### config.mk
export PLATFORM = ihp-sg13g2
export DESIGN_NAME = lfsr_cipher_ctrl_flat
export DESIGN_NICKNAME = d
export VERILOG_FILES = /design/src/rtl/lfsr_cipher_ctrl_if.sv /design/src/rtl/lfsr_cipher_ctrl.sv /design/src/flat_wrapper.sv
export SDC_FILE = /design/constraint.sdc
export NUM_CORES = 1
export LEC_CHECK = 0
export BUFFER_PORTS_ARGS = -buffer_cell sg13g2_buf_2
export CAP_MARGIN = 10
export CORE_ASPECT_RATIO = 0.8
export CORE_UTILIZATION = 45
export DETAILED_ROUTE_END_ITERATION = 10
export PLACE_DENSITY_LB_ADDON = 0.15
export RECOVER_POWER = 25
export SYNTH_ARGS = -nofsm -noshare
export SYNTH_HDL_FRONTEND = slang
export SYNTH_SLANG_ARGS = --single-unit
### constraint.sdc
create_clock -name clk -period 2.3 [get_ports clk]
set_input_delay 0.345 -clock clk [delete_from_list [all_inputs] [get_ports clk]]
set_output_delay 0.345 -clock clk [all_outputs]
set_load 0.01 [all_outputs]
### src/rtl/lfsr_cipher_ctrl_if.sv
// Byte-stream handshake between the LFSR cipher controller and its
// producer/consumer: plaintext in, XOR-ed result out.
interface lfsr_cipher_ctrl_if;
  logic       in_valid;
  logic       in_ready;
  logic [7:0] in_data;
  logic       out_valid;
  logic       out_ready;
  logic [7:0] out_data;

  // master: the environment that feeds bytes and drains results
  modport master (
    output in_valid, in_data, out_ready,
    input  in_ready, out_valid, out_data
  );

  modport slave (
    input  in_valid, in_data, out_ready,
    output in_ready, out_valid, out_data
  );
endinterface

### src/rtl/lfsr_cipher_ctrl.sv
// Stream-cipher controller: keys an external Galois LFSR, discards a warm-up
// run, then XORs each accepted byte with 8 keystream bits taken MSB first.
module lfsr_cipher_ctrl #(
  parameter int N      = 32,
  parameter int WARMUP = 64
) (
  input  logic              clk,
  input  logic              rst,
  input  logic              cfg_start,
  input  logic [N-1:0]      cfg_seed,
  input  logic [N-1:0]      cfg_taps,
  lfsr_cipher_ctrl_if.slave bus,
  output logic              busy,
  output logic              lfsr_ld,
  output logic              lfsr_en,
  output logic [N-1:0]      lfsr_seed,
  output logic [N-1:0]      lfsr_taps,
  input  logic              lfsr_k
);

  localparam int WCNT_W = (WARMUP > 1) ? $clog2(WARMUP) : 1;
  localparam logic [WCNT_W-1:0] WARM_LAST = (WARMUP > 0) ? WCNT_W'(WARMUP - 1) : '0;

  typedef enum logic [2:0] {
    IDLE = 3'd0,
    LOAD = 3'd1,
    WARM = 3'd2,
    RUN  = 3'd3,
    GEN  = 3'd4,
    HOLD = 3'd5
  } state_t;

  state_t            state_reg,    state_next;
  logic [WCNT_W-1:0] warm_cnt_reg, warm_cnt_next;
  logic [3:0]        bit_cnt_reg,  bit_cnt_next;
  logic [7:0]        key_reg,      key_next;
  logic [7:0]        data_reg,     data_next;
  logic [7:0]        out_data_reg, out_data_next;
  logic [N-1:0]      seed_reg,     seed_next;
  logic [N-1:0]      taps_reg,     taps_next;
  logic              rekey;

  always_ff @(posedge clk or posedge rst) begin
    if (rst) begin
      state_reg    <= IDLE;
      warm_cnt_reg <= '0;
      bit_cnt_reg  <= '0;
      key_reg      <= '0;
      data_reg     <= '0;
      out_data_reg <= '0;
      seed_reg     <= '0;
      taps_reg     <= '0;
    end else begin
      state_reg    <= state_next;
      warm_cnt_reg <= warm_cnt_next;
      bit_cnt_reg  <= bit_cnt_next;
      key_reg      <= key_next;
      data_reg     <= data_next;
      out_data_reg <= out_data_next;
      seed_reg     <= seed_next;
      taps_reg     <= taps_next;
    end
  end

  // Rekey is only honoured when no keystream is in flight; it beats a byte in RUN.
  assign rekey = cfg_start && ((state_reg == IDLE) || (state_reg == RUN));

  always_comb begin
    state_next    = state_reg;
    warm_cnt_next = warm_cnt_reg;
    bit_cnt_next  = bit_cnt_reg;
    key_next      = key_reg;
    data_next     = data_reg;
    out_data_next = out_data_reg;
    seed_next     = seed_reg;
    taps_next     = taps_reg;

    if (rekey) begin
      // An all-zero seed would lock the LFSR at zero forever.
      seed_next  = (cfg_seed == '0) ? '1 : cfg_seed;
      taps_next  = cfg_taps;
      state_next = LOAD;
    end else begin
      case (state_reg)
        IDLE: state_next = IDLE;
        LOAD: begin
          warm_cnt_next = WARM_LAST;
          state_next    = (WARMUP == 0) ? RUN : WARM;
        end
        WARM: begin
          if (warm_cnt_reg == '0) begin
            state_next = RUN;
          end else begin
            warm_cnt_next = warm_cnt_reg - 1'b1;
          end
        end
        RUN: begin
          if (bus.in_valid) begin
            data_next    = bus.in_data;
            key_next     = '0;
            bit_cnt_next = '0;
            state_next   = GEN;
          end
        end
        GEN: begin
          // Cycles 0..7 collect key bits; cycle 8 has a complete key to apply.
          if (bit_cnt_reg[3]) begin
            out_data_next = data_reg ^ key_reg;
            state_next    = HOLD;
          end else begin
            key_next[3'd7 - bit_cnt_reg[2:0]] = lfsr_k;
            bit_cnt_next = bit_cnt_reg + 4'd1;
          end
        end
        HOLD: begin
          if (bus.out_ready) begin
            state_next = RUN;
          end
        end
        default: state_next = IDLE;
      endcase
    end
  end

  // Strobes come straight from registered state so no input reaches the LFSR.
  assign lfsr_ld       = (state_reg == LOAD);
  assign lfsr_en       = (state_reg == WARM) || ((state_reg == GEN) && !bit_cnt_reg[3]);
  assign busy          = (state_reg != IDLE) && (state_reg != RUN);
  assign bus.in_ready  = (state_reg == RUN);
  assign bus.out_valid = (state_reg == HOLD);
  assign bus.out_data  = out_data_reg;
  assign lfsr_seed     = seed_reg;
  assign lfsr_taps     = taps_reg;

endmodule

### src/flat_wrapper.sv
// flat-port wrapper written by rule: the top's interface ports become plain ports
module lfsr_cipher_ctrl_flat 
#(
  parameter int N      = 32,
  parameter int WARMUP = 64
)
  (clk, rst, cfg_start, cfg_seed, cfg_taps, busy, lfsr_ld, lfsr_en, lfsr_seed, lfsr_taps, lfsr_k, bus_in_valid, bus_in_data, bus_out_ready, bus_in_ready, bus_out_valid, bus_out_data);
  lfsr_cipher_ctrl_if bus_i ();
  input  logic clk;
  input  logic rst;
  input  logic cfg_start;
  input  logic [N-1:0] cfg_seed;
  input  logic [N-1:0] cfg_taps;
  output logic busy;
  output logic lfsr_ld;
  output logic lfsr_en;
  output logic [N-1:0] lfsr_seed;
  output logic [N-1:0] lfsr_taps;
  input  logic lfsr_k;
  input wire logic [$bits(bus_i.in_valid)-1:0] bus_in_valid;
  input wire logic [$bits(bus_i.in_data)-1:0] bus_in_data;
  input wire logic [$bits(bus_i.out_ready)-1:0] bus_out_ready;
  output wire logic [$bits(bus_i.in_ready)-1:0] bus_in_ready;
  output wire logic [$bits(bus_i.out_valid)-1:0] bus_out_valid;
  output wire logic [$bits(bus_i.out_data)-1:0] bus_out_data;
  assign bus_i.in_valid = bus_in_valid;
  assign bus_i.in_data = bus_in_data;
  assign bus_i.out_ready = bus_out_ready;
  assign bus_in_ready = bus_i.in_ready;
  assign bus_out_valid = bus_i.out_valid;
  assign bus_out_data = bus_i.out_data;
  lfsr_cipher_ctrl #(.N(N), .WARMUP(WARMUP)) u_core (.clk(clk), .rst(rst), .cfg_start(cfg_start), .cfg_seed(cfg_seed), .cfg_taps(cfg_taps), .bus(bus_i), .busy(busy), .lfsr_ld(lfsr_ld), .lfsr_en(lfsr_en), .lfsr_seed(lfsr_seed), .lfsr_taps(lfsr_taps), .lfsr_k(lfsr_k));
endmodule
### ihp-sg13g2_excerpts/config.mk
# From ihp-sg13g2/config.mk (excerpt)
# The design's config.mk overrides what is set with ?=.
export DONT_USE_CELLS += \
sg13g2_lgcp_1 \
sg13g2_sighold \
sg13g2_slgcp_1 \
sg13g2_dfrbp_2
export MIN_ROUTING_LAYER    ?= Metal2
export MAX_ROUTING_LAYER    ?= Metal5
### ihp-sg13g2_excerpts/tech.lef
# From ihp-sg13g2/lef/sg13g2_tech.lef (excerpt)
LAYER Metal1
  TYPE ROUTING ;
  DIRECTION HORIZONTAL ;
  PITCH 0.42 ;
  WIDTH 0.16 ;
END Metal1
LAYER Metal2
  TYPE ROUTING ;
  DIRECTION VERTICAL ;
  PITCH 0.48 ;
  WIDTH 0.20 ;
END Metal2
LAYER Metal3
  TYPE ROUTING ;
  DIRECTION HORIZONTAL ;
  PITCH 0.42 ;
  WIDTH 0.20 ;
END Metal3
LAYER Metal4
  TYPE ROUTING ;
  DIRECTION VERTICAL ;
  PITCH 0.48 ;
  WIDTH 0.20 ;
END Metal4
LAYER Metal5
  TYPE ROUTING ;
  DIRECTION HORIZONTAL ;
  PITCH 0.42 ;
  WIDTH 0.20 ;
END Metal5
# From ihp-sg13g2/lef/sg13g2_stdcell.lef (excerpt)
SITE CoreSite
  CLASS CORE ;
  SIZE 0.48 BY 3.78 ;
END CoreSite
### ihp-sg13g2_excerpts/setRC.tcl
# From ihp-sg13g2/setRC.tcl (excerpt)
# Resistance in kohm and capacitance in pF, per um of wire. Final timing uses extracted values instead.
set_layer_rc -layer Metal2 -resistance 2.53519E-03 -capacitance 1.69121E-04
set_layer_rc -layer Metal3 -resistance 1.54329E-03 -capacitance 1.82832E-04
set_layer_rc -layer Metal4 -resistance 6.31424E-04 -capacitance 1.66454E-04
set_layer_rc -layer Metal5 -resistance 6.84051E-04 -capacitance 8.57431E-05
set_wire_rc -signal -resistance 2.07259E-03 -capacitance 1.73072E-04
set_wire_rc -clock -resistance 2.48603E-03 -capacitance 1.44812E-04
### ihp-sg13g2_excerpts/cells.lib
/* An excerpt, not the whole library; the values are those that the flow read. It holds, for a
   selection of cell families, the type with the most total area after synthesis (run 1). Some cells
   of the worst setup path after synthesis (run 1) are included. Delay tables are given for some
   arcs of that path. Of an arc's conditions, only those that set its delay on the path are kept.
   Further tables are examples, with their first few index points only. Everything else is left out.
   */
/* ihp-sg13g2/lib/sg13g2_stdcell_typ_1p20V_25C.lib */
library (sg13g2_stdcell_typ_1p20V_25C) {
  delay_model : table_lookup;
  capacitive_load_unit (1,pf);
  leakage_power_unit : "1pW";
  time_unit : "1ns";
  voltage_unit : "1V";
  input_threshold_pct_fall : 50;
  input_threshold_pct_rise : 50;
  nom_temperature : 25;
  nom_voltage : 1.2;
  output_threshold_pct_fall : 50;
  output_threshold_pct_rise : 50;
  slew_lower_threshold_pct_fall : 20;
  slew_lower_threshold_pct_rise : 20;
  slew_upper_threshold_pct_fall : 80;
  slew_upper_threshold_pct_rise : 80;
  operating_conditions (sg13g2_stdcell_typ_1p20V_25C) {
    process : 1;
    temperature : 25;
    voltage : 1.2;
  }
  lu_table_template (TIMING_DELAY_7x7ds1) {
    variable_1 : input_net_transition;
    variable_2 : total_output_net_capacitance;
  }
  power_lut_template (passive_POWER_7x1ds1) {
    variable_1 : input_transition_time;
  }
  cell (sg13g2_a22oi_1) {
    area : 10.8486;
    cell_leakage_power : 138.865;
    pin (Y) {
      direction : "output";
      function : "!((A1*A2)+(B1*B2))";
      timing () {
        related_pin : "B2";
        timing_sense : negative_unate;
        timing_type : combinational;
        when : "(A1 * !A2)";
        cell_rise (TIMING_DELAY_7x7ds1) {
          index_1 ("0.0186, 0.0966, 0.174, 0.3294, 0.6408, 1.263, 2.5074");
          index_2 ("0.001, 0.0234, 0.039, 0.0648, 0.108, 0.18, 0.3");
          values ( \
            "0.0488768, 0.181292, 0.271338, 0.41983, 0.66821, 1.08206, 1.77091", \
            "0.0767183, 0.216653, 0.307048, 0.455959, 0.704842, 1.11851, 1.80894", \
            "0.0944001, 0.250369, 0.341671, 0.49049, 0.739276, 1.15394, 1.84245", \
            "0.118289, 0.310258, 0.410019, 0.563008, 0.81227, 1.22599, 1.91567", \
            "0.150558, 0.4019, 0.523683, 0.69707, 0.958837, 1.37604, 2.06512", \
            "0.191179, 0.527392, 0.684325, 0.902302, 1.20882, 1.66016, 2.35871", \
            "0.240286, 0.68933, 0.902984, 1.18863, 1.58235, 2.12844, 2.91052" \
          );
        }
      }
    }
    pin (A1) {
      direction : "input";
      capacitance : 0.00310361;
      rise_capacitance : 0.00308057;
      fall_capacitance : 0.00312665;
    }
    pin (A2) {
      direction : "input";
      capacitance : 0.00309569;
      rise_capacitance : 0.00314706;
      fall_capacitance : 0.00304433;
    }
    pin (B1) {
      direction : "input";
      capacitance : 0.00303787;
      rise_capacitance : 0.00317505;
      fall_capacitance : 0.0029007;
    }
    pin (B2) {
      direction : "input";
      capacitance : 0.00301539;
      rise_capacitance : 0.00307879;
      fall_capacitance : 0.002952;
    }
  }
  cell (sg13g2_dfrbpq_1) {
    area : 48.9888;
    cell_leakage_power : 510.516;
    pin (Q) {
      direction : "output";
      function : "IQ";
    }
    pin (CLK) {
      direction : "input";
      capacitance : 0.00276968;
      rise_capacitance : 0.00296935;
      fall_capacitance : 0.00253673;
      internal_power () {
        rise_power (passive_POWER_7x1ds1) {
          index_1 ("0.0186, 0.0966, 0.174");
          values ( \
            "0.0110468, 0.0106605, 0.0106869" \
          );
        }
      }
    }
    pin (D) {
      direction : "input";
      capacitance : 0.00141962;
      rise_capacitance : 0.00140953;
      fall_capacitance : 0.00142972;
    }
    pin (RESET_B) {
      direction : "input";
      capacitance : 0.00508666;
      rise_capacitance : 0.00509659;
      fall_capacitance : 0.00507838;
    }
    ff (IQ,IQN) {
      clear : "RESET_B'";
      clocked_on : "CLK";
      next_state : "D";
    }
  }
  cell (sg13g2_inv_1) {
    area : 5.4432;
    cell_leakage_power : 63.0032;
    pin (Y) {
      direction : "output";
      function : "!(A)";
    }
    pin (A) {
      direction : "input";
      capacitance : 0.00286745;
      rise_capacitance : 0.0029192;
      fall_capacitance : 0.00281571;
    }
  }
  cell (sg13g2_mux2_1) {
    area : 18.144;
    cell_leakage_power : 246.339;
    pin (X) {
      direction : "output";
      function : "(!S*A0)+(S*A1)";
    }
    pin (A0) {
      direction : "input";
      capacitance : 0.00278055;
      rise_capacitance : 0.00282301;
      fall_capacitance : 0.00273808;
    }
    pin (A1) {
      direction : "input";
      capacitance : 0.00288461;
      rise_capacitance : 0.0029269;
      fall_capacitance : 0.00284232;
    }
    pin (S) {
      direction : "input";
      capacitance : 0.00505031;
      rise_capacitance : 0.00509659;
      fall_capacitance : 0.00500403;
    }
  }
  cell (sg13g2_nor4_1) {
    area : 10.8864;
    pin (Y) {
      direction : "output";
      function : "!(A+B+C+D)";
      timing () {
        related_pin : "A";
        timing_sense : negative_unate;
        timing_type : combinational;
        cell_rise (TIMING_DELAY_7x7ds1) {
          index_1 ("0.0186, 0.0966, 0.174, 0.3294, 0.6408, 1.263, 2.5074");
          index_2 ("0.001, 0.0234, 0.039, 0.0648, 0.108, 0.18, 0.3");
          values ( \
            "0.11587, 0.382602, 0.56597, 0.868755, 1.37557, 2.22015, 3.62772", \
            "0.141161, 0.408673, 0.592505, 0.895954, 1.40331, 2.24826, 3.6561", \
            "0.158012, 0.427982, 0.612178, 0.915749, 1.42368, 2.26837, 3.67606", \
            "0.18102, 0.462158, 0.646941, 0.950795, 1.46273, 2.30383, 3.71338", \
            "0.208862, 0.519243, 0.710474, 1.01744, 1.52613, 2.37165, 3.78028", \
            "0.236476, 0.607658, 0.814623, 1.13724, 1.65633, 2.50466, 3.91235", \
            "0.267911, 0.735866, 0.97832, 1.33281, 1.88841, 2.76148, 4.1777" \
          );
        }
      }
    }
    pin (A) {
      direction : "input";
      capacitance : 0.00298675;
      rise_capacitance : 0.0029524;
      fall_capacitance : 0.00302109;
    }
    pin (B) {
      direction : "input";
      capacitance : 0.003003;
      rise_capacitance : 0.00299387;
      fall_capacitance : 0.00301212;
    }
    pin (C) {
      direction : "input";
      capacitance : 0.00297233;
      rise_capacitance : 0.00298617;
      fall_capacitance : 0.00295848;
    }
    pin (D) {
      direction : "input";
      capacitance : 0.00283259;
      rise_capacitance : 0.00292446;
      fall_capacitance : 0.00274073;
    }
  }
  cell (sg13g2_or2_1) {
    area : 9.072;
    pin (X) {
      direction : "output";
      function : "(A+B)";
      timing () {
        related_pin : "A";
        timing_sense : positive_unate;
        timing_type : combinational;
        cell_fall (TIMING_DELAY_7x7ds1) {
          index_1 ("0.0186, 0.0966, 0.174, 0.3294, 0.6408, 1.263, 2.5074");
          index_2 ("0.001, 0.0234, 0.039, 0.0648, 0.108, 0.18, 0.3");
          values ( \
            "0.0927283, 0.157376, 0.193404, 0.251186, 0.347438, 0.507274, 0.773598", \
            "0.122088, 0.187558, 0.223618, 0.281505, 0.377676, 0.537585, 0.803749", \
            "0.142595, 0.209748, 0.246085, 0.304107, 0.400403, 0.56034, 0.826462", \
            "0.172335, 0.242905, 0.279786, 0.338107, 0.434607, 0.594686, 0.861024", \
            "0.213307, 0.291009, 0.328787, 0.387454, 0.484162, 0.64445, 0.910705", \
            "0.26711, 0.357022, 0.396859, 0.456482, 0.553222, 0.713341, 0.979829", \
            "0.336375, 0.446058, 0.490839, 0.553883, 0.653295, 0.813734, 1.08136" \
          );
        }
      }
    }
    pin (A) {
      direction : "input";
      capacitance : 0.00246875;
      rise_capacitance : 0.0024593;
      fall_capacitance : 0.00247819;
    }
    pin (B) {
      direction : "input";
      capacitance : 0.00229712;
      rise_capacitance : 0.00234896;
      fall_capacitance : 0.00224527;
    }
  }
}
* Cells and area after synthesis (run 1), for the excerpt's cell types
** Cells by type
- dfrbpq_1 :: count 101, total area 4947.9 um^2
- mux2_1 :: count 42, total area 762.0 um^2
- a22oi_1 :: count 42, total area 455.6 um^2
- inv_1 :: count 46, total area 250.4 um^2
- nor4_1 :: count 11, total area 119.8 um^2
- or2_1 :: count 7, total area 63.5 um^2
- other types (23) :: count 167, total area 1669.2 um^2
- total :: count 416, total area 8268.4 um^2

* Worst setup path after synthesis (run 1), arc by arc
OpenSTA, ideal clock, no wires.
** Start of the path
- Path type :: input-to-reg
- Input arrival :: 0.3450 ns
** Arc by arc
- nor4_1 :: pins A->Y, transitions fall->rise, slew at the input 0.0000 ns, load 0.0031 pF, arc delay 0.1351 ns
- nand4_1 :: pins D->Y, transitions rise->fall, slew at the input 0.1148 ns, load 0.0025 pF, arc delay 0.1250 ns
- or2_1 :: pins A->X, transitions fall->fall, slew at the input 0.0798 ns, load 0.0026 pF, arc delay 0.1204 ns
- buf_2 :: pins A->X, transitions fall->fall, slew at the input 0.0279 ns, load 0.0165 pF, arc delay 0.0863 ns
- buf_4 :: pins A->X, transitions fall->fall, slew at the input 0.0385 ns, load 0.0295 pF, arc delay 0.0918 ns
- a22oi_1 :: pins B2->Y, transitions fall->rise, slew at the input 0.0377 ns, load 0.0014 pF, arc delay 0.0581 ns
** At the end point
- Arrival :: 0.9617 ns
- Required time :: 2.1733 ns
- Path slack :: 1.2116 ns

==> impl_metrics.py, run 1 <==
metrics = {
    "yosys": {
        "netlist_area_um2": 8270,
        "syn-instance-count": 416,
        "postSynthNetCount": 494,
        "synth-seq-area-share_pct": 59.8,
        "yosysWarningCount": 1,
        "synth.avg_cell_area_um2": 19.9,
        "ys_ff_latch": 101,
        "main_synth_ff_type": "sg13g2_dfrbpq_1",
        "yosysUniqueCellTypes": 29,
    },
    "route": {
        "antenna_left": 0,
        "firstDrtPassIters": 4,
        "routedWlPerCell_um": 27.0,
        "metal4RoutedLength_um": 157,
        "via_count": 3577,
        "finalWirelength_mm": 16.8,
        "drt-metal2-wl_mm": 8.43,
        "routed-wl-metal3_mm": 8.21,
        "vias_per_cell": 5.75,
        "drc": 0,
        "dr.first_iter.drc_count": 230,
    },
    "floorplanning": {
        "die_x_um": 187,
        "rows": 31,
        "design.portCount": 155,
        "initial_utilization_pct": 46.7,
        "tapCellCount": 0,
        "fp.dieArea_um2": 29200,
        "core_area_um2": 17700,
        "die_h_um": 156,
    },
    "finish": {
        "area_delta_synth_final_pct": 26.4,
        "finish.net_count": 691,
        "filler_cell_count": 934,
        "antenna_cells": 0,
        "post_route_cells_drive_above_1_share_pct": 26.2,
        "instances_no_fill": 622,
        "postLayoutCellArea_um2": 10500,
    },
    "global_routing": {
        "antenna_found_initial": 0,
        "global_route.usage.total_pct": 7.78,
        "grt_remaining_overflow": 0,
        "pin_count_of_the_biggest_net_entering_global_routing": 17,
        "global_route_wire_length_before_repair_mm": 25.7,
        "vias_in_the_first_global_route": 3853,
    },
    "timing": {
        "finalWorstPathRequiredPeriod_ns": 1.45,
        "worst_slack_ns": 0.851,
        "post-route-period-util_pct": 63.0,
        "finalMaxSlewViolations": 0,
        "maxClockFrequency_mhz": 690,
        "max-slew-margin-rel_pct": 84.7,
        "worst_pin_slew_ns": 0.384,
        "fanout_violations": 1,
        "setup-tns-final_ns": 0,
        "setup_repair_after_global_routing_missed_its_margin": "no",
        "final-hold-violation-count": 0,
        "setup_violators_final": 0,
        "final.setup_skew_ns": 0.00455,
    },
    "setup_path": {
        "timing.critical_path.slowest_cell_delay_ns": 0.19,
        "critical_path.cell_chain": "buf_1, nand2b_1, or2_1, nand2_1, buf_2",
        "crit_reg_reg_endpoint": "u_core.lfsr_taps[3]",
        "cp-start-kind": "flop",
        "worst-setup-path-type": "reg2out",
        "crit_path_required_time_ns": 1.96,
        "worstRegToRegCells": 5,
        "cp_max_fanout": 8,
        "ff2ff_setup_slack_ns": 0.85,
        "endpoint_kind": "output pin",
        "critical-path-slowest-cell": "sg13g2_dfrbpq_1",
        "worstPathArrival_ns": 1.10,
        "timing.rr.start": "u_core.state_reg[1]",
    },
    "clock_tree": {
        "cts_sinks": 101,
        "ctsHtreeMaxLevel": 4,
        "insertion_delay_ns": 0.29,
        "cts_tree": "built",
        "ctsHoldBuffers": 0,
        "clockRootBuffer": "sg13g2_buf_8",
        "cts_buffers": 17,
        "postCtsSetupRepairBufs": 0,
        "clk_pin_slew_ns": 0.03,
        "max-clock-path-buffers": 2,
        "cts.repair.resized": 0,
    },
    "place": {
        "placed_area_um2": 9680,
        "place_worst_setup_slack_ns": 0.744,
        "dp_cells": 594,
        "io_buffers": 154,
        "dp_hpwl_mm": 13.6,
        "placer_congestion": 0.563,
    },
    "hold_path": {
        "timing.hold.worst.start": "bus_in_data[3]",
        "hold_path_class": "in2reg",
        "hold_path_depth": 2,
        "min_delay_worst_endpoint": "u_core.data_reg[3]",
    },
    "power_and_ir_drop": {
        "cellPowerDensity_nw_per_um2": 681,
        "clock_power_share_pct": 22.0,
        "power.net_switching_uw": 1730,
        "power_report.internal_total_uw": 5400,
        "sw_frac_of_total_pct": 24.2,
        "total_power_uw": 7120,
        "max-vdd-ir-drop_uv": 6980,
        "power_frac_seq_pct": 51.5,
        "p_comb_share_pct": 26.5,
        "total_leakage_power_uw": 0.523,
    },
    "status": {
        "outcome": "complete, but fails checks",
        "violations": "max-fanout violations",
    },
    "job": {
        "maxCapViolCount": 0,
    },
}
power groups by stage:
stage | clock network, uW | logic (uW) | registers, uW
floorplan | 0 | 1150 | 3750
global placement | 0 | 1910 | 3680
detailed placement | 0 | 1940 | 3700
CTS | 1590 | 1940 | 3680
global route | 1660 | 2090 | 3740
finish | 1570 | 1890 | 3670
worst max path at each step:
stage,start,to,depth (start not counted)
floorplan,rst,u_core.bit_cnt_reg[0],1
global placement,cfg_seed[14],u_core.lfsr_seed[7],7
detailed placement,cfg_seed[14],u_core.lfsr_seed[23],7
CTS,u_core.state_reg[0],lfsr_en,5
global route,u_core.state_reg[1],u_core.lfsr_seed[19],7
finish,u_core.state_reg[0],lfsr_en,5
placed cells by master, fill, tap and decap left out, types with 6 or more instances in the layout:
cell type	instances
sg13g2_o21ai_1	20
sg13g2_dfrbpq_1	101
sg13g2_buf_1	70
sg13g2_nor2b_1	6
sg13g2_nand2b_1	10
sg13g2_buf_2	133
sg13g2_nor2_2	11
sg13g2_xnor2_1	10
sg13g2_buf_16	16
sg13g2_nor2_1	33
sg13g2_nand2_1	18
sg13g2_a22oi_1	42
sg13g2_nor4_1	11
sg13g2_mux2_1	42
sg13g2_nand4_1	8
sg13g2_or2_1	7
sg13g2_inv_1	57
logic make-up (layout without fill, tap and decap cells):
| kind of cell | Yosys count | count (layout) | share of synthesized area (%) |
|---|---|---|---|
| flops | 101 | 101 | 59.8 |
| simple gates | 123 | 123 | 13.4 |
| compound gates | 69 | 69 | 8.60 |
| buf+inv | 71 | 277 | 7.18 |
| xor+xnor | 10 | 10 | 1.76 |
| mux | 42 | 42 | 9.22 |
worst max-delay path, delay by kind of cell (launching register included):
family | cells | cell delay (ns)
buffers and inverters | 2 | 0.24
and+or+nand+nor | 3 | 0.38
DFF | 1 | 0.19
cell type report:
| cell class | count | area [um^2] | area share (%) |
|---|---|---|---|
| Sequential cell | 101 | 4950 | 47.3 |
| Multi-Input combinational cell | 244 | 2730 | 26.1 |
| Timing Repair Buffer | 203 | 1710 | 16.4 |
| Clock buffer | 17 | 749 | 7.17 |
| Inverter | 46 | 250 | 2.40 |
| Clock inverter | 11 | 59.9 | 0.573 |
cell usage after synthesis, drive strengths merged, types with 7 or more instances:
cell / instances / area (um^2)
inv: 46 / 250
o21ai: 20 / 181
nand4: 8 / 87.1
mux2: 42 / 762
buf: 25 / 343
nor2: 44 / 359
dfrbpq: 101 / 4950
xnor2: 10 / 145
nor4: 11 / 120
nor2b: 7 / 67.1
nand2b: 11 / 105
or2: 7 / 63.5
a22oi: 42 / 456
nand2: 18 / 131
through the flow:
step                util [%]  hold WS, ns
floorplan                  -        0.286
global placement        54.6        0.270
detailed placement      54.6        0.276
CTS                     59.2        0.222
global route            59.0        0.213
finish                  59.0        0.244
metal layers:
| metal | vias up | share of wire [%] | GRT usage (%) |
|---|---|---|---|
| Metal1 | 1906 | - | - |
| Metal2 | 1631 | 50 | 18.0 |
| Metal3 | 40 | 49 | 13.5 |
| Metal4 | 0 | 0.93 | 0 |
| Metal5 | - | 0 | 0 |
(Power assumes the default switching activity.)
==> run 2: changes to the inputs <==
- clock period: 2.3 -> 1.4 ns (I/O delays scaled with it)
==> impl_metrics.py, run 2 (synthesis gave the netlist of run 1 again) <==
metrics = {
    "status": {
        "outcome": "complete, but fails checks",
        "violations": "max-fanout violations",
    },
    "power_and_ir_drop": {
        "total_power_uw": 11800,
        "p_comb_share_pct": 27.4,
        "power_frac_seq_pct": 50.9,
        "sw_frac_of_total_pct": 23.9,
        "total_leakage_power_uw": 0.518,
        "clock_power_share_pct": 21.7,
        "max-vdd-ir-drop_uv": 14500,
        "cellPowerDensity_nw_per_um2": 1120,
        "power.net_switching_uw": 2830,
        "power_report.internal_total_uw": 9020,
    },
    "clock_tree": {
        "cts_buffers": 17,
        "clk_pin_slew_ns": 0.03,
        "postCtsSetupRepairBufs": 0,
        "cts_sinks": 101,
        "cts_tree": "built",
        "max-clock-path-buffers": 2,
        "ctsHoldBuffers": 0,
        "clockRootBuffer": "sg13g2_buf_8",
        "ctsHtreeMaxLevel": 4,
        "insertion_delay_ns": 0.29,
    },
    "timing": {
        "max-slew-margin-rel_pct": 82.9,
        "setup-tns-final_ns": 0,
        "worst_slack_ns": 0.127,
        "worst_hold_slack_ns": 0.104,
        "setup_repair_after_global_routing_missed_its_margin": "no",
        "finalMaxSlewViolations": 0,
        "setup_violators_final": 0,
        "final-hold-violation-count": 0,
        "fanout_violations": 1,
        "post-route-period-util_pct": 90.9,
        "finalWorstPathRequiredPeriod_ns": 1.27,
        "maxClockFrequency_mhz": 786,
        "worst_pin_slew_ns": 0.428,
        "final.setup_skew_ns": 0.00827,
    },
    "job": {
        "maxCapViolCount": 0,
    },
    "setup_path": {
        "cp_max_fanout": 8,
        "timing.critical_path.slowest_cell_delay_ns": 0.26,
        "critical-path-slowest-cell": "sg13g2_dfrbpq_1",
        "crit_buf_inv": 1,
        "worst-setup-path-type": "reg2out",
        "critical-path-top-cell-by-count": "sg13g2_nand2_1",
        "cp-start-kind": "flop",
        "endpoint_kind": "output pin",
        "crit_path_required_time_ns": 1.19,
        "critical_path.cell_chain": "nor2b_1, nand2_1, nand2_1, buf_2",
        "worstPathArrival_ns": 1.06,
        "critical-path-top-delay-family": "simple AND/OR/NAND/NOR gates",
    },
    "place": {
        "place_worst_setup_slack_ns": 0.109,
        "io_buffers": 154,
        "placer_congestion": 0.558,
        "dp_hpwl_mm": 13.4,
    },
    "global_routing": {
        "grt_remaining_overflow": 0,
        "global_route_wire_length_before_repair_mm": 25.9,
        "vias_in_the_first_global_route": 3941,
        "antenna_found_initial": 0,
        "pin_count_of_the_biggest_net_entering_global_routing": 17,
        "global_route.usage.total_pct": 7.75,
    },
    "floorplanning": {
        "die_x_um": 187,
        "fp.dieArea_um2": 29200,
        "rows": 31,
        "tapCellCount": 0,
        "core_area_um2": 17700,
        "design.portCount": 155,
        "die_h_um": 156,
        "initial_utilization_pct": 46.7,
    },
    "finish": {
        "area_delta_synth_final_pct": 28.2,
        "area.sequential_um2": 4950,
        "filler_cell_count": 925,
        "antenna_cells": 0,
        "commonest_cells_after_routing_fill_and_taps_aside": "sg13g2_buf_2, sg13g2_dfrbpq_1, sg13g2_inv_1, sg13g2_a22oi_1, sg13g2_mux2_1",
        "fin_util_pct": 59.8,
        "post_route_cells_drive_above_1_share_pct": 32.0,
        "finish.net_count": 697,
        "multi_input_comb_area_um2": 2740,
        "layout_commonest_cell": "sg13g2_buf_2",
    },
    "hold_path": {
        "hold_path_class": "in2reg",
    },
    "route": {
        "dr.first_iter.drc_count": 164,
        "routedWlPerCell_um": 26.5,
        "via_count": 3601,
        "metal4RoutedLength_um": 115,
        "drt-metal2-wl_mm": 8.53,
        "drc": 0,
        "top_layer_used": "Metal4",
        "routed-wl-metal3_mm": 8.01,
        "antenna_left": 0,
        "vias_per_cell": 5.73,
        "finalWirelength_mm": 16.7,
        "firstDrtPassIters": 4,
    },
}
[run 2: changes by cell type in the layout (fill, tap and decap cells not counted)]
cell / delta
sg13g2_buf_1: -29
sg13g2_buf_2: +29
sg13g2_buf_4: +6
sg13g2_nand2b_1: -2
sg13g2_nand2b_2: +2
sg13g2_inv_1: -1
sg13g2_inv_2: +1
[run 2: through the flow]
stage,area (um^2),std cells
2_1_floorplan,8270,416
3_3_place_gp,9790,600
3_5_place_dp,9790,600
4_1_cts,10600,628
5_1_grt,10600,628
6_report,10600,628
[run 2: what timing repair did]
| action | CTS | global route |
|---|---|---|
| hold endpoints to repair | 0 | 0 |
| endpoints found under the setup margin | 0 | 2 |
| gates resized for setup | 0 | 4 |
[run 2: power groups by stage]
stage	Combinational, uW	Clock [uW]	Sequential (uW)
2_1_floorplan	1890	0	6150
3_3_place_gp	3210	0	6040
3_5_place_dp	3270	0	6070
4_1_cts	3280	2620	6040
5_1_grt	3600	2740	6150
6_report	3250	2570	6030
[run 2: layout make-up]
class	count	share of cell area, %
Clock inverter	11	0.565
Sequential cell	101	46.7
Clock buffer	17	7.07
Timing Repair Buffer	209	17.5
Multi-Input combinational cell	244	25.8
Inverter	46	2.38
[run 2: final timing paths]
path / startpoint / endpoint / slack (ns) / depth (start not counted)
min in group asynchronous: rst / u_core.bit_cnt_reg[1] / 0.22 / 2
max: u_core.state_reg[2] / lfsr_en / 0.13 / 4
max reg2reg: u_core.state_reg[0] / u_core.key_reg[5] / 0.15 / 5
min: bus_in_data[5] / u_core.data_reg[5] / 0.10 / 2
max in group asynchronous: rst / u_core.lfsr_seed[17] / 0.61 / 4
min reg2reg: u_core.bus.out_data[0] / u_core.bus.out_data[0] / 0.28 / 2
[run 2: layer usage]
layer	vias up	track usage [%]
Metal1	1920	-
Metal2	1652	18.4
Metal3	29	13.1
Metal4	0	0
Metal5	-	0
==> run 3: changes to the inputs <==
- clock period: 1.4 -> 1.5 ns (I/O delays scaled with it)
==> impl_metrics.py, run 3 (synthesis gave the netlist of run 1 again) <==
metrics = {
    "setup_path": {
        "worst-setup-path-type": "reg2out",
        "worstPathArrival_ns": 1.12,
        "crit_path_required_time_ns": 1.27,
        "crit_reg_reg_endpoint": "u_core.lfsr_taps[25]",
        "cp-start-kind": "flop",
        "ff2ff_setup_slack_ns": 0.20,
        "timing.rr.start": "u_core.state_reg[1]",
        "endpoint_kind": "output pin",
        "cp_max_fanout": 8,
        "worstRegToRegCells": 5,
    },
    "power_and_ir_drop": {
        "total_leakage_power_uw": 0.519,
        "cellPowerDensity_nw_per_um2": 1050,
        "max-vdd-ir-drop_uv": 13100,
    },
    "global_routing": {
        "global_route_wire_length_before_repair_mm": 26.1,
        "vias_in_the_first_global_route": 3996,
        "global_route.usage.total_pct": 7.88,
        "antenna_found_initial": 0,
        "grt_remaining_overflow": 0,
        "pin_count_of_the_biggest_net_entering_global_routing": 17,
    },
    "clock_tree": {
        "postCtsSetupRepairBufs": 0,
        "cts_buffers": 17,
        "max-clock-path-buffers": 2,
        "cts.repair.resized": 0,
        "cts_tree": "built",
        "clk_pin_slew_ns": 0.03,
        "ctsHoldBuffers": 0,
        "ctsHtreeMaxLevel": 4,
        "insertion_delay_ns": 0.30,
        "clockRootBuffer": "sg13g2_buf_8",
        "cts_sinks": 101,
    },
    "timing": {
        "post-route-period-util_pct": 89.6,
        "setup_repair_after_global_routing_missed_its_margin": "no",
        "maxClockFrequency_mhz": 744,
        "finalMaxSlewViolations": 0,
        "fanout_violations": 1,
        "final-hold-violation-count": 0,
        "setup_violators_final": 0,
        "max-slew-margin-rel_pct": 84.8,
        "final.setup_skew_ns": 0.0105,
        "setup-tns-final_ns": 0,
        "finalWorstPathRequiredPeriod_ns": 1.34,
        "worst_pin_slew_ns": 0.381,
    },
    "place": {
        "io_buffers": 154,
        "dp_cells": 601,
        "placer_congestion": 0.557,
        "dp_hpwl_mm": 13.6,
    },
    "finish": {
        "antenna_cells": 0,
        "instances_no_fill": 629,
        "commonest_cells_after_routing_fill_and_taps_aside": "sg13g2_buf_2, sg13g2_dfrbpq_1, sg13g2_inv_1, sg13g2_buf_1",
        "area_delta_synth_final_pct": 27.9,
        "layout_commonest_cell": "sg13g2_buf_2",
        "finish.net_count": 698,
        "post_route_cells_drive_above_1_share_pct": 30.8,
        "filler_cell_count": 943,
    },
    "floorplanning": {
        "tapCellCount": 0,
        "die_h_um": 156,
        "die_x_um": 187,
        "initial_utilization_pct": 46.7,
        "core_area_um2": 17700,
        "rows": 31,
        "fp.dieArea_um2": 29200,
        "design.portCount": 155,
    },
    "route": {
        "via_count": 3588,
        "finalWirelength_mm": 17.0,
        "vias_per_cell": 5.70,
        "antenna_left": 0,
        "firstDrtPassIters": 4,
        "drc": 0,
        "dr.first_iter.drc_count": 211,
        "routedWlPerCell_um": 27.0,
    },
    "hold_path": {
        "min_delay_worst_endpoint": "u_core.data_reg[5]",
        "hold_path_class": "in2reg",
        "timing.hold.worst.start": "bus_in_data[5]",
        "hold_path_depth": 2,
    },
    "status": {
        "outcome": "complete, but fails checks",
        "violations": "max-fanout violations",
    },
    "job": {
        "maxCapViolCount": 0,
    },
}
run 3: changes by cell type in the layout (fill, tap and decap cells not counted):
cell,change
sg13g2_inv_1,+1
sg13g2_buf_4,-2
sg13g2_inv_2,-1
sg13g2_buf_2,-2
sg13g2_nand2b_2,-2
sg13g2_buf_1,+5
sg13g2_nand2b_1,+2
run 3: report_power, final:
group          switching [uW]  internal (uW)
Sequential                417           5210
Combinational            1460           1560
Clock                     798           1620
Total                    2680           8390
run 3: how the worst max path moves through the flow:
stage	startpoint	end	slack (ns)	cells after the start
floorplan	rst	u_core.bit_cnt_reg[0]	0.18	1
global placement	cfg_seed[23]	u_core.lfsr_seed[8]	0.20	6
detailed placement	u_core.state_reg[1]	u_core.lfsr_taps[25]	0.16	5
CTS	u_core.state_reg[0]	lfsr_en	0.14	5
global route	u_core.state_reg[0]	lfsr_en	0.03	5
finish	u_core.state_reg[0]	lfsr_en	0.16	5
run 3: layout make-up:
cell class	count	area (um^2)	share of cell area, %
Timing Repair Buffer	210	1840	17.4
Inverter	46	250	2.37
Multi-Input combinational cell	244	2730	25.8
Clock inverter	11	59.9	0.566
Sequential cell	101	4950	46.8
Clock buffer	17	749	7.08
run 3: stage by stage:
stage / setup slack, ns / instance area [um^2] / util (%) / power (uW) / hold WS, ns
detailed placement: 0.160 / 9780 / 55.2 / 8710 / 0.276
global route: 0.0252 / 10600 / 59.7 / 11600 / 0.0684
floorplan: 0.184 / 8270 / - / 7510 / 0.286
global placement: 0.195 / 9780 / 55.2 / 8630 / 0.271
finish: 0.157 / 10600 / 59.7 / 11100 / 0.114
CTS: 0.142 / 10600 / 59.7 / 11200 / 0.0944
run 3: worst max-delay path: stages, from the launching register on:
cell and delay (ns):
sg13g2_dfrbpq_1 0.19, sg13g2_buf_1 0.15, sg13g2_nand2b_1 0.20, sg13g2_or2_1 0.16, sg13g2_nand2_1 0.05, sg13g2_buf_2 0.09
run 3: routing by layer:
layer	wire, um	track usage, %	vias to the layer above	part of all wire [%]
Metal3	8200	13.7	33	48
Metal1	-	-	1922	-
Metal5	0	0	-	0
Metal2	8610	18.2	1633	51
Metal4	154	0	0	0.91
